--- config.mk ---
export PLATFORM = ihp-sg13g2
export DESIGN_NAME = palindrome_rr_sched
export DESIGN_NICKNAME = d
export VERILOG_FILES = /design/src/rtl/palindrome_rr_sched.sv
export SDC_FILE = /design/constraint.sdc
export NUM_CORES = 1
export LEC_CHECK = 0
export ABC_AREA = 0
export BUFFER_PORTS_ARGS = -buffer_cell sg13g2_buf_1
export CAP_MARGIN = 20
export CORE_MARGIN = 25
export CORE_UTILIZATION = 58
export CTS_BUF_LIST = sg13g2_buf_4
export CTS_CLUSTER_SIZE = 5
export DETAILED_ROUTE_END_ITERATION = 10
export GPL_TIMING_DRIVEN = 0
export PLACE_DENSITY = 0.87
export SYNTH_ARGS = -nofsm -noshare
export SYNTH_HDL_FRONTEND = slang
export SYNTH_SLANG_ARGS = --single-unit
export TNS_END_PERCENT = 100
--- constraint.sdc ---
create_clock -name clk -period 1.5 [get_ports clk]
set_input_delay 0.3 -clock clk [delete_from_list [all_inputs] [get_ports clk]]
set_output_delay 0.3 -clock clk [all_outputs]
set_load 0.1 [all_outputs]
--- src/rtl/palindrome_rr_sched.sv ---
// Round-robin scheduler sharing one serial 3-bit palindrome checker among NUM_REQ requesters.
// Optional macro PAL_SCHED_FIXED_PRIO_EN: fixed lowest-index priority instead of round-robin.
module palindrome_rr_sched #(
  parameter int unsigned NUM_REQ = 4,
  parameter int unsigned WORD_W  = 8,
  localparam int unsigned HIT_W  = $clog2(WORD_W - 1),
  localparam int unsigned ID_W   = $clog2(NUM_REQ)
) (
  input  logic                      clk,
  input  logic                      reset,
  input  logic [NUM_REQ-1:0]        req_valid,
  input  logic [NUM_REQ*WORD_W-1:0] req_data,
  output logic [NUM_REQ-1:0]        req_ready,
  output logic                      rsp_valid,
  input  logic                      rsp_ready,
  output logic [ID_W-1:0]           rsp_id,
  output logic [HIT_W-1:0]          rsp_hits,
  output logic                      rsp_all,
  output logic                      busy
);

  localparam int unsigned CNT_W = $clog2(WORD_W);

  typedef enum logic [1:0] {ST_IDLE, ST_SHIFT, ST_RESP} state_t;

  state_t            state;
  logic [WORD_W-1:0] word_q;
  logic [1:0]        hist;
  logic [1:0]        fill;
  logic [HIT_W-1:0]  hits;
  logic [CNT_W-1:0]  bit_cnt;

  logic              found;
  logic [ID_W-1:0]   win_id;
  logic [ID_W-1:0]   cand;
  logic [WORD_W-1:0] win_word;
  logic              cur_bit;
  logic              hit_now;
  logic [HIT_W-1:0]  hits_next;

`ifndef PAL_SCHED_FIXED_PRIO_EN
  logic [ID_W-1:0]   rr_ptr;
`endif

  // Arbitration: first valid requester searching upward from the rr pointer (or from 0).
  always_comb begin
    found    = 1'b0;
    win_id   = '0;
    cand     = '0;
    win_word = '0;
    for (int unsigned k = 0; k < NUM_REQ; k++) begin
`ifdef PAL_SCHED_FIXED_PRIO_EN
      cand = ID_W'(k);
`else
      cand = ID_W'((32'(rr_ptr) + k) % NUM_REQ);
`endif
      if (!found && req_valid[cand]) begin
        found    = 1'b1;
        win_id   = cand;
        win_word = req_data[cand*WORD_W +: WORD_W];
      end
    end
  end

  // Grant is combinational so the requester sees ready in the accept cycle.
  always_comb begin
    req_ready = '0;
    if (reset && state == ST_IDLE && found) begin
      req_ready[win_id] = 1'b1;
    end
  end

  // Serial checker: a bit closes a palindromic window when it equals the bit two places back.
  always_comb begin
    cur_bit   = word_q[WORD_W-1];
    hit_now   = fill[1] & (cur_bit == hist[1]);
    hits_next = hits + HIT_W'(hit_now);
  end

  assign busy = (state != ST_IDLE);

  always_ff @(posedge clk or negedge reset) begin
    if (!reset) begin
      state     <= ST_IDLE;
      word_q    <= '0;
      hist      <= '0;
      fill      <= '0;
      hits      <= '0;
      bit_cnt   <= '0;
      rsp_valid <= 1'b0;
      rsp_id    <= '0;
      rsp_hits  <= '0;
      rsp_all   <= 1'b0;
    end else begin
      case (state)
        ST_IDLE: begin
          if (found) begin
            word_q  <= win_word;
            rsp_id  <= win_id;
            hist    <= '0;
            fill    <= '0;
            hits    <= '0;
            bit_cnt <= '0;
            state   <= ST_SHIFT;
          end
        end
        ST_SHIFT: begin
          word_q <= word_q << 1;
          hist   <= {hist[0], cur_bit};
          hits   <= hits_next;
          if (!fill[1]) begin
            fill <= fill + 2'd1;
          end
          if (bit_cnt == CNT_W'(WORD_W - 1)) begin
            rsp_valid <= 1'b1;
            rsp_hits  <= hits_next;
            rsp_all   <= (hits_next == HIT_W'(WORD_W - 2));
            state     <= ST_RESP;
          end else begin
            bit_cnt <= bit_cnt + CNT_W'(1);
          end
        end
        ST_RESP: begin
          if (rsp_ready) begin
            rsp_valid <= 1'b0;
            state     <= ST_IDLE;
          end
        end
        default: state <= ST_IDLE;
      endcase
    end
  end

`ifndef PAL_SCHED_FIXED_PRIO_EN
  // Pointer moves past the owner of the word whose response was just taken.
  always_ff @(posedge clk or negedge reset) begin
    if (!reset) begin
      rr_ptr <= '0;
    end else if (state == ST_RESP && rsp_ready) begin
      rr_ptr <= (rsp_id == ID_W'(NUM_REQ - 1)) ? '0 : rsp_id + ID_W'(1);
    end
  end
`endif

endmodule

==> qor.txt, run 1 <==
Worst Hold Launch - rsp_ready
Slew Limit Fails - 0
TritonCTS clock tree - done
RR Endpoint - rsp_id[0]$_DFFE_PN0P_
n_diodes - 0
total clock buffers created by CTS - 9
vias per inst - 7.05
Sw Pwr - 1.65 mW
Cells on Worst Hold Path - 2
remaining global-route overflow - 0
most frequent cells in the layout - 99 x buf_1, 34 x nand2_1, 30 x a221oi_1, 28 x o21ai_1, 27 x dfrbpq_1
first-pass GRT wire length - 16800 µm
maximum vdd drop - 4450 µV
GRT Metal2 Usage - 22.5%
pre-CTS WS - -0.495 ns
Startpoint Class - flip-flop
Most Crowded Layer GR - Metal2
Multi-input gate area - 2340 µm²
CP Class - reg2out
Max Buffers Root-to-Sink - 2
Starting Density - 61.2%
status - complete, but fails checks
CP Max Fanout - 4
pwr/cell area - 796 nW/µm²
fraction of layout cells with a size suffix above 1 - 13.9%
number of synthesized register bits - 29
Combinational Power Share - 49.6%
worst min path class - in2reg
initial antenna violation count - 0
std cell rows - 21
commonest non-fill, non-tap cell in the layout - buf_1
die width - 133 µm
clock sink total - 29
part of the power in the clock network - 10.1%
hold endpoint - state[1]$_DFFE_PN0P_
DRC violations left - 0
WL Metal4 - 1370 µm
max-fanout violation count - 0
Clock Latency Late Sink - 0.22 ns
R2R setup slack - -0.08 ns
Tot Pwr - 4.21 mW
Worst-path clk slew - 0.04 ns
drt wl/cell - 28.9 µm
Chip Height - 133 µm
sequential element share of the synthesized area - 35.6%
Syn Area/Cell - 13.9 µm²
Area Growth Syn to Fin - 32.5%
setup ws final - -0.123 ns
Power Internal - 2.56 mW
Root Driver - buf_4
min Tclk post-route - 1.62 ns
Max transition margin - 81.9%
critical path capture point type - output port
Slew @ Worst Pin - 0.454 ns
Core Area - 6520 µm²
vias - 2882
DRT Metal2 WL - 5820 µm
grt Metal3 use - 11.6%
cts hold-fix bufs - 0
num ports - 51
fin nets - 447
Leak - 119 nW
GRT Total Usage - 8.29%
Iteration-0 DRC Markers - 383
wire length on Metal3 - 4650 µm
Yosys cell types - 31
GPL Wtd Cong - 0.492
Metal4 GRT Util - 0.366%
Arr. time, crit path - 1.32 ns
antenna-violating nets left - 0
fill count - 262
CTS H-Tree Depth - 3
Crit path required time - 1.20 ns
unrepaired setup endpoints after global routing - yes
r2r startpoint - rr_ptr[0]$_DFFE_PN0P_
Reg power frac - 40.3%
DIE AREA - 17700 µm²
Max Cap Viol - 0
Pre-antenna DRT Iters - 5
Port-buffer cells - 49
worst r2r path cells - 16
dpl hpwl - 7590 µm
Hold Violations, Final - 0
# Taps - 0
top_reg_cell synth - dfrbpq_1
part of the cycle the worst path needs - 108%
syn_nets - 327
Storage cell area - 1420 µm²
Final Setup Violations - 5
cell count after synthesis - 288
switching share of total power - 39.1%
largest net degree at the start of global routing - 9
YS warnings - 1
Clock Skew - 0.00618 ns
mapped cell area - 3990 µm²
failing checks - setup timing
f_max - 616 MHz
final WL - 11800 µm
vias in the first global route - 2553
[stage by stage]
stage | instance area [µm²] | instances | TNS (ns) | hold slack (ns) | utilization [%]
after floorplan | 4010 | 288 | -0.165 | 0.270 | -
after global placement | 4370 | 337 | -2.09 | 0.281 | 67.1
after detailed placement | 4540 | 360 | -3.46 | 0.292 | 69.6
after CTS | 5190 | 399 | -0.189 | 0.248 | 79.6
after global routing | 5290 | 409 | -0.994 | 0.258 | 81.1
final | 5290 | 409 | -0.368 | 0.249 | 81.1
[cell usage after synthesis (all sizes together), types with 10 or more instances]
| cell | number | area (µm²) |
|---|---|---|
| a21oi | 21 | 196 |
| dfrbpq | 29 | 1420 |
| inv | 14 | 76.2 |
| buf | 19 | 189 |
| nand3 | 10 | 90.7 |
| a22oi | 11 | 119 |
| nand2 | 35 | 254 |
| o21ai | 28 | 254 |
| nand2b | 10 | 96.2 |
| a21o | 15 | 191 |
| nor2 | 24 | 178 |
| a221oi | 30 | 435 |
[how the worst max path moves through the flow]
stage / slack [ns] / endpoint / cells past startpoint / startpoint
after detailed placement: -0.49 / req_ready[3] / 8 / req_valid[3]
after floorplan: -0.16 / req_ready[3] / 5 / req_valid[2]
after global placement: -0.54 / req_ready[3] / 4 / reset
after CTS: -0.06 / req_ready[1] / 8 / rr_ptr[0]$_DFFE_PN0P_
after global routing: -0.22 / req_ready[1] / 8 / rr_ptr[0]$_DFFE_PN0P_
final: -0.12 / req_ready[1] / 8 / rr_ptr[0]$_DFFE_PN0P_
[state kept, by name, summed over array words and instances (netlist names)]
name	count
word_q	8
bit_cnt	3
hits	3
rsp_hits	3
fill	2
hist	2
rr_ptr	2
rsp_id	2
state	2
rsp_all	1
rsp_valid	1
[power by group through the flow]
stage               sequential [mW]  clock, mW  combinational [mW]
finish                         1.70      0.426                2.09
CTS                            1.68      0.422                1.94
global placement               1.67          0                1.58
global route                   1.72      0.465                2.24
floorplan                      1.89          0                1.03
detailed placement             1.69          0                1.66
[cell families after synthesis]
logic type,count (synthesis),share of synthesized area (%)
and+or+nand+nor,114,25.1
buffers and inverters,33,6.64
DFF,29,35.6
muxes,2,0.910
xor gates and xnor gates,5,1.82
AOI/OAI and AO/OA,105,30.0
[worst max-delay path, stage by stage, from the launching register on]
cell      delay, ns
dfrbpq_2       0.22
buf_8          0.09
buf_16         0.07
nor2b_2        0.03
a221oi_1       0.22
nand3_1        0.16
buf_2          0.12
nor2_2         0.08
buf_8          0.13
[routing by layer]
| metal | vias to the layer above | part of all wire [%] |
|---|---|---|
| Metal1 | 1315 | - |
| Metal2 | 1313 | 49 |
| Metal3 | 252 | 39 |
| Metal4 | 2 | 12 |
| Metal5 | - | 0 |
[timing repair]
item | in CTS | in global routing
resized for setup | 48 | 16
endpoints found under the setup margin | 12 | 8
pin swaps | 9 | 8
setup buffers | 29 | 12
[final cells by class]
type                       instances  share of cell area [%]
sequential                        29                    26.9
inverter                          14                    1.89
clock buffer                       9                    2.47
timing repair buffer             111                    19.8
multi-input combinational        226                    44.3
buffer                            17                    4.32
clock inverter                     3                   0.309
Power figures use the tool's default switching activity.
==> run 2: changes to the inputs <==
Settings changed: CORE_UTILIZATION 58 to 50, PLACE_DENSITY 0.87 to 0.77.
==> qor.txt, run 2 (synthesis results as in run 1) <==
num ports - 51 (unchanged)
hold endpoint - state[1]$_DFFE_PN0P_
number of flip-flops in the largest register - 8 (unchanged)
largest net degree at the start of global routing - 9 (unchanged)
Fin Hold WS - 0.255 ns (+0.00649 ns)
WL Metal4 - 966 µm (-29%)
remaining global-route overflow - 0 (unchanged)
Root Driver - buf_4
Arr. time, crit path - 1.30 ns (-0.02 ns)
CTS H-Tree Depth - 3 (unchanged)
Starting Density - 51.7% (-9.6 points)
switching share of total power - 38.0% (-1.1 points)
DRT Metal2 WL - 5370 µm (-7.6%)
R2R setup slack - 0.09 ns (+0.17 ns)
final core utilization - 67.6% (-14 points)
Area Growth Syn to Fin - 30.7%
worst r2r path cells - 12 (-4)
vias - 2705 (-6.1%)
Slew Limit Fails - 0 (unchanged)
r2r startpoint - rr_ptr[0]$_DFFE_PN0P_
CP Max Fanout - 4 (unchanged)
unrepaired setup endpoints after global routing - yes
Cells on Worst Hold Path - 2 (unchanged)
CP Class - reg2out
max-fanout violation count - 0 (unchanged)
Combinational Power Share - 49.3% (-0.3 points)
vias in the first global route - 2575 (+0.86%)
status - complete, but fails checks
total clock buffers created by CTS - 9 (unchanged)
first-pass GRT wire length - 16900 µm (+0.64%)
Clock Skew - 0.00427 ns (-0.00191 ns)
antenna-violating nets left - 0 (unchanged)
Sw Pwr - 1.57 mW (-4.8%)
DRC violations left - 0 (unchanged)
fin nets - 442 (-1.1%)
initial antenna violation count - 0 (unchanged)
GPL Wtd Cong - 0.520 (+5.8%)
Worst Hold Launch - rsp_ready
Iteration-0 DRC Markers - 337 (-12%)
std cell rows - 23 (+9.5%)
commonest non-fill, non-tap cell in the layout - buf_1
fraction of layout cells with a size suffix above 1 - 14.6% (+0.67 points)
most frequent cells in the layout - 95 x buf_1, 33 x nand2_1, 30 x a221oi_1, 28 x o21ai_1, 27 x dfrbpq_1
RR Endpoint - word_q[1]$_DFFE_PN0P_
Power Internal - 2.55 mW (-0.35%)
Clock Latency Late Sink - 0.21 ns (about the same)
min Tclk post-route - 1.60 ns (-0.0214 ns)
TritonCTS clock tree - done
Chip Height - 139 µm (+4.8%)
Final Setup Violations - 4 (-1)
Reg power frac - 40.7% (+0.4 points)
Startpoint Class - flip-flop
die width - 139 µm (+4.8%)
clock sink total - 29 (unchanged)
Pre-antenna DRT Iters - 5 (unchanged)
Leak - 191 nW (+60%)
Max Cap Viol - 0 (unchanged)
dpl hpwl - 7880 µm (+3.9%)
f_max - 624 MHz (+1.3%)
critical path capture point type - output port
Slew @ Worst Pin - 0.424 ns (-0.0301 ns)
wire length on Metal3 - 4530 µm (-2.7%)
n_diodes - 0 (unchanged)
part of the cycle the worst path needs - 107% (-1.4 points)
# Taps - 0 (unchanged)
pwr/cell area - 790 nW/µm² (-0.74%)
maximum vdd drop - 8140 µV (+83%)
part of the power in the clock network - 10.0% (about the same)
Cell Area, Placed - 4540 µm² (unchanged)
Reg with most FFs - word_q
drt wl/cell - 26.9 µm (-7.0%)
Port-buffer cells - 49 (unchanged)
setup ws final - -0.102 ns (+0.0214 ns)
DIE AREA - 19400 µm² (+9.8%)
Hold Violations, Final - 0 (unchanged)
GRT Total Usage - 7.55% (-0.74 points)
vias per inst - 6.70 (-5.0%)
Max transition margin - 83.1% (+1.2 points)
final WL - 10900 µm (-8.1%)
Core Area - 7720 µm² (+18%)
Worst-path clk slew - 0.04 ns (about the same)
Crit path required time - 1.20 ns (about the same)
final instance area - 5220 µm² (-1.3%)
worst min path class - in2reg
Max Buffers Root-to-Sink - 2 (unchanged)
failing checks - setup timing
pre-CTS WS - -0.535 ns (-0.0400 ns)
==> run 2: timing repair <==
| item | CTS | global route |
|---|---|---|
| gates cloned | 0 | 0 |
| hold buffers | 0 | 0 |
| setup endpoints to repair | 11 | 13 |
| resized for setup | 45 | 13 |
| pin swaps | 11 | 14 |
| setup buffers | 31 | 9 |
==> run 2: power groups by stage <==
stage | Combinational (mW) | Sequential (mW) | Clock (mW)
2_1_floorplan | 1.03 | 1.89 | 0
3_3_place_gp | 1.58 | 1.67 | 0
3_5_place_dp | 1.68 | 1.68 | 0
4_1_cts | 1.97 | 1.67 | 0.417
5_1_grt | 2.21 | 1.71 | 0.451
6_report | 2.03 | 1.68 | 0.413
==> run 2: final cells by class <==
| type | instances | area [µm²] |
|---|---|---|
| Buffer | 18 | 234 |
| Clock inverter | 3 | 16.3 |
| Multi-Input combinational cell | 226 | 2360 |
| Timing Repair Buffer | 105 | 969 |
| Clock buffer | 9 | 131 |
| Fill cell | 397 | 2500 |
| Inverter | 14 | 83.5 |
| Sequential cell | 29 | 1420 |
==> run 2: how the worst max path moves through the flow <==
stage	end	start
final	req_ready[1]	rr_ptr[0]$_DFFE_PN0P_
after global routing	req_ready[1]	rr_ptr[0]$_DFFE_PN0P_
after CTS	req_ready[2]	rr_ptr[0]$_DFFE_PN0P_
after detailed placement	req_ready[3]	req_valid[3]
after global placement	req_ready[3]	reset
after floorplan	req_ready[3]	req_valid[2]
==> run 2: metrics by stage <==
step / std cells / TNS [ns] / power, mW
floorplan: 288 / -0.165 / 2.92
global placement: 337 / -2.08 / 3.25
detailed placement: 360 / -3.29 / 3.36
CTS: 401 / -0.261 / 4.06
global route: 404 / -0.683 / 4.36
finish: 404 / -0.353 / 4.12
==> run 2: critical path, stage by stage (launching register included) <==
cell,delay (ns)
dfrbpq_2,0.21
buf_8,0.08
or2_1,0.08
o21ai_1,0.06
a221oi_1,0.22
nand3_1,0.15
buf_1,0.11
nor2_2,0.06
buf_8,0.12
==> run 2: layer usage <==
| layer | track usage [%] | vias to the layer above | part of all wire (%) |
|---|---|---|---|
| Metal2 | 19.4 | 1238 | 49 |
| Metal5 | 0 | - | 0.10 |
| Metal1 | - | 1308 | - |
| Metal3 | 10.9 | 156 | 42 |
| Metal4 | 0.983 | 3 | 8.9 |
==> run 3: changes to the inputs <==
Clock period 1.5 ns to 1.7 ns, I/O delays scaled along.
==> qor.txt, run 3 (synthesis results as in run 1) <==
fraction of layout cells with a size suffix above 1 - 12.9% (-1.7 points)
unrepaired setup endpoints after global routing - yes
Startpoint Class - flip-flop
RR Endpoint - word_q[0]$_DFFE_PN0P_
Max Cap Viol - 0 (unchanged)
Slew Limit Fails - 0 (unchanged)
Slew @ Worst Pin - 0.430 ns (+0.00618 ns)
most used cell, CP - buf_16
GRT Total Usage - 7.60% (+0.046 points)
Non-Filler Instances - 410 (+1.5%)
worst r2r path cells - 13 (+1)
Core Area - 7720 µm² (unchanged)
Iteration-0 DRC Markers - 287 (-15%)
r2r startpoint - rr_ptr[1]$_DFFE_PN0P_
Chip Height - 139 µm (unchanged)
total clock buffers created by CTS - 9 (unchanged)
antenna-violating nets left - 0 (unchanged)
Reg with most FFs - word_q
maximum vdd drop - 8770 µV (+7.8%)
std cell rows - 23 (unchanged)
Leak - 189 nW (-0.71%)
Starting Density - 51.7% (unchanged)
DRC violations left - 0 (unchanged)
dpl hpwl - 8050 µm (+2.1%)
Power Internal - 2.29 mW (-10%)
GPL Wtd Cong - 0.525 (+0.90%)
CP Max Fanout - 8 (+4)
final WL - 10900 µm (+0.13%)
part of the power in the clock network - 9.9% (about the same)
Pre-antenna DRT Iters - 5 (unchanged)
initial antenna violation count - 0 (unchanged)
Cells on Worst Hold Path - 2 (unchanged)
Fin Hold WS - 0.285 ns (+0.0303 ns)
critical path depth in cells - 10 (+2)
commonest non-fill, non-tap cell in the layout - buf_1
clock sink total - 29 (unchanged)
fill count - 382 (-3.8%)
Max transition margin - 82.9% (-0.25 points)
Placed Cells incl. Taps - 360 (unchanged)
status - completed
most frequent cells in the layout - 105 x buf_1, 34 x nand2_1, 30 x a221oi_1, 28 x o21ai_1, 27 x dfrbpq_1
Root Driver - buf_4
Sw Pwr - 1.37 mW (-12%)
CP Class - reg2out
# Taps - 0 (unchanged)
max-fanout violation count - 0 (unchanged)
crit-path leading delay family - buffers and inverters
Area Growth Syn to Fin - 32.4%
Crit path buffers/inverters - 6 (+3)
Final Setup Violations - 0 (-4)
vias in the first global route - 2635 (+2.3%)
CTS H-Tree Depth - 3 (unchanged)
Worst-path clk slew - 0.04 ns (about the same)
Crit path required time - 1.36 ns (+0.16 ns)
Combinational Power Share - 49.5% (+0.2 points)
Storage cell area - 1420 µm² (unchanged)
Clock Latency Late Sink - 0.22 ns (about the same)
part of the cycle the worst path needs - 98.8%
fin nets - 448 (+1.4%)
Max Buffers Root-to-Sink - 2 (unchanged)
first-pass GRT wire length - 16800 µm (-0.60%)
Reg power frac - 40.6% (about the same)
critical path capture point type - output port
switching share of total power - 37.5% (-0.50 points)
DIE AREA - 19400 µm² (unchanged)
Critical-path top delay cell - dfrbpq_2
die width - 139 µm (unchanged)
hold endpoint - state[1]$_DFFE_PN0P_
n_diodes - 0 (unchanged)
Clock Skew - 0.00503 ns (+0.000755 ns)
worst min path class - in2reg
Worst Hold Launch - rsp_ready
number of flip-flops in the largest register - 8 (unchanged)
vias per inst - 6.55 (-2.2%)
Hold Violations, Final - 0 (unchanged)
f_max - 596 MHz
TritonCTS clock tree - done
largest net degree at the start of global routing - 9 (unchanged)
drt wl/cell - 26.6 µm (-1.3%)
remaining global-route overflow - 0 (unchanged)
max incr delay on CP - 0.21 ns (about the same)
R2R setup slack - 0.08 ns (about the same)
min Tclk post-route - 1.68 ns
pwr/cell area - 693 nW/µm² (-12%)
Arr. time, crit path - 1.34 ns (+0.04 ns)
Multi-input gate area - 2350 µm² (-0.54%)
Port-buffer cells - 49 (unchanged)
num ports - 51 (unchanged)
CP Cell Sequence - buf_8 > buf_16 > buf_16 > buf_16 > nand2b_1 > a221oi_1 > nor2_2 > buf_2 > and2_2 > buf_16
vias - 2686 (-0.70%)
==> run 3: cell types whose count changed in the layout (fill, tap and decap cells not counted), sizes merged <==
cell,before,now
buf,132,138
==> run 3: worst max path at each step <==
| stage | slack, ns | endpoint | from |
|---|---|---|---|
| after global routing | -0.1 | req_ready[2] | rr_ptr[0]$_DFFE_PN0P_ |
| after CTS | 0.004 | req_ready[2] | rr_ptr[0]$_DFFE_PN0P_ |
| after floorplan | -0.10 | req_ready[3] | state[1]$_DFFE_PN0P_ |
| after global placement | -0.42 | req_ready[3] | reset |
| after detailed placement | -0.39 | req_ready[3] | req_valid[3] |
| final | 0.02 | req_ready[2] | rr_ptr[0]$_DFFE_PN0P_ |
==> run 3: metal layers <==
layer	wire (µm)	GRT usage, %
Metal4	996	0.702
Metal5	3	0
Metal2	5380	20.1
Metal3	4520	10.8
==> run 3: area by class of cell <==
class                           count  share of cell area (%)
Sequential cell                    29                    27.0
Multi-Input combinational cell    226                    44.4
Buffer                             18                    4.43
Clock inverter                      3                   0.309
Clock buffer                        9                    2.47
Inverter                           14                    1.51
Timing Repair Buffer              111                    19.9
==> run 3: power groups by stage <==
stage	logic [mW]	registers, mW	clock network [mW]
5_1_grt	1.97	1.51	0.400
3_5_place_dp	1.47	1.49	0
3_3_place_gp	1.39	1.48	0
4_1_cts	1.63	1.47	0.369
2_1_floorplan	0.901	1.67	0
6_report	1.81	1.49	0.363
==> run 3: per-stage QoR <==
stage          TNS [ns]  total power [mW]  setup WS (ns)  util, %  cell area, µm²
4_1_cts               0              3.47        0.00423     64.7            4990
3_3_place_gp      -1.53              2.87         -0.423     56.5            4360
5_1_grt          -0.338              3.88        -0.0991     68.4            5280
2_1_floorplan    -0.102              2.57         -0.102        -            4010
6_report              0              3.66         0.0209     68.4            5280
3_5_place_dp      -1.54              2.96         -0.391     58.7            4530
==> run 3: timing repair <==
item / CTS / global route
gates cloned: 0 / 0
setup buffers: 23 / 18
gates resized for setup: 31 / 23
pin swaps: 7 / 8
endpoints found under the setup margin: 4 / 13
hold buffers: 0 / 0
==> run 3: worst reg2reg max path: cells and delay by family, from the launching register on <==
| kind | cells | stage delay [ns] |
|---|---|---|
| buffers and inverters | 8 | 0.58 |
| AND/OR/NAND/NOR | 3 | 0.41 |
| AO/OA/AOI/OAI | 2 | 0.33 |
| flip-flops | 1 | 0.20 |
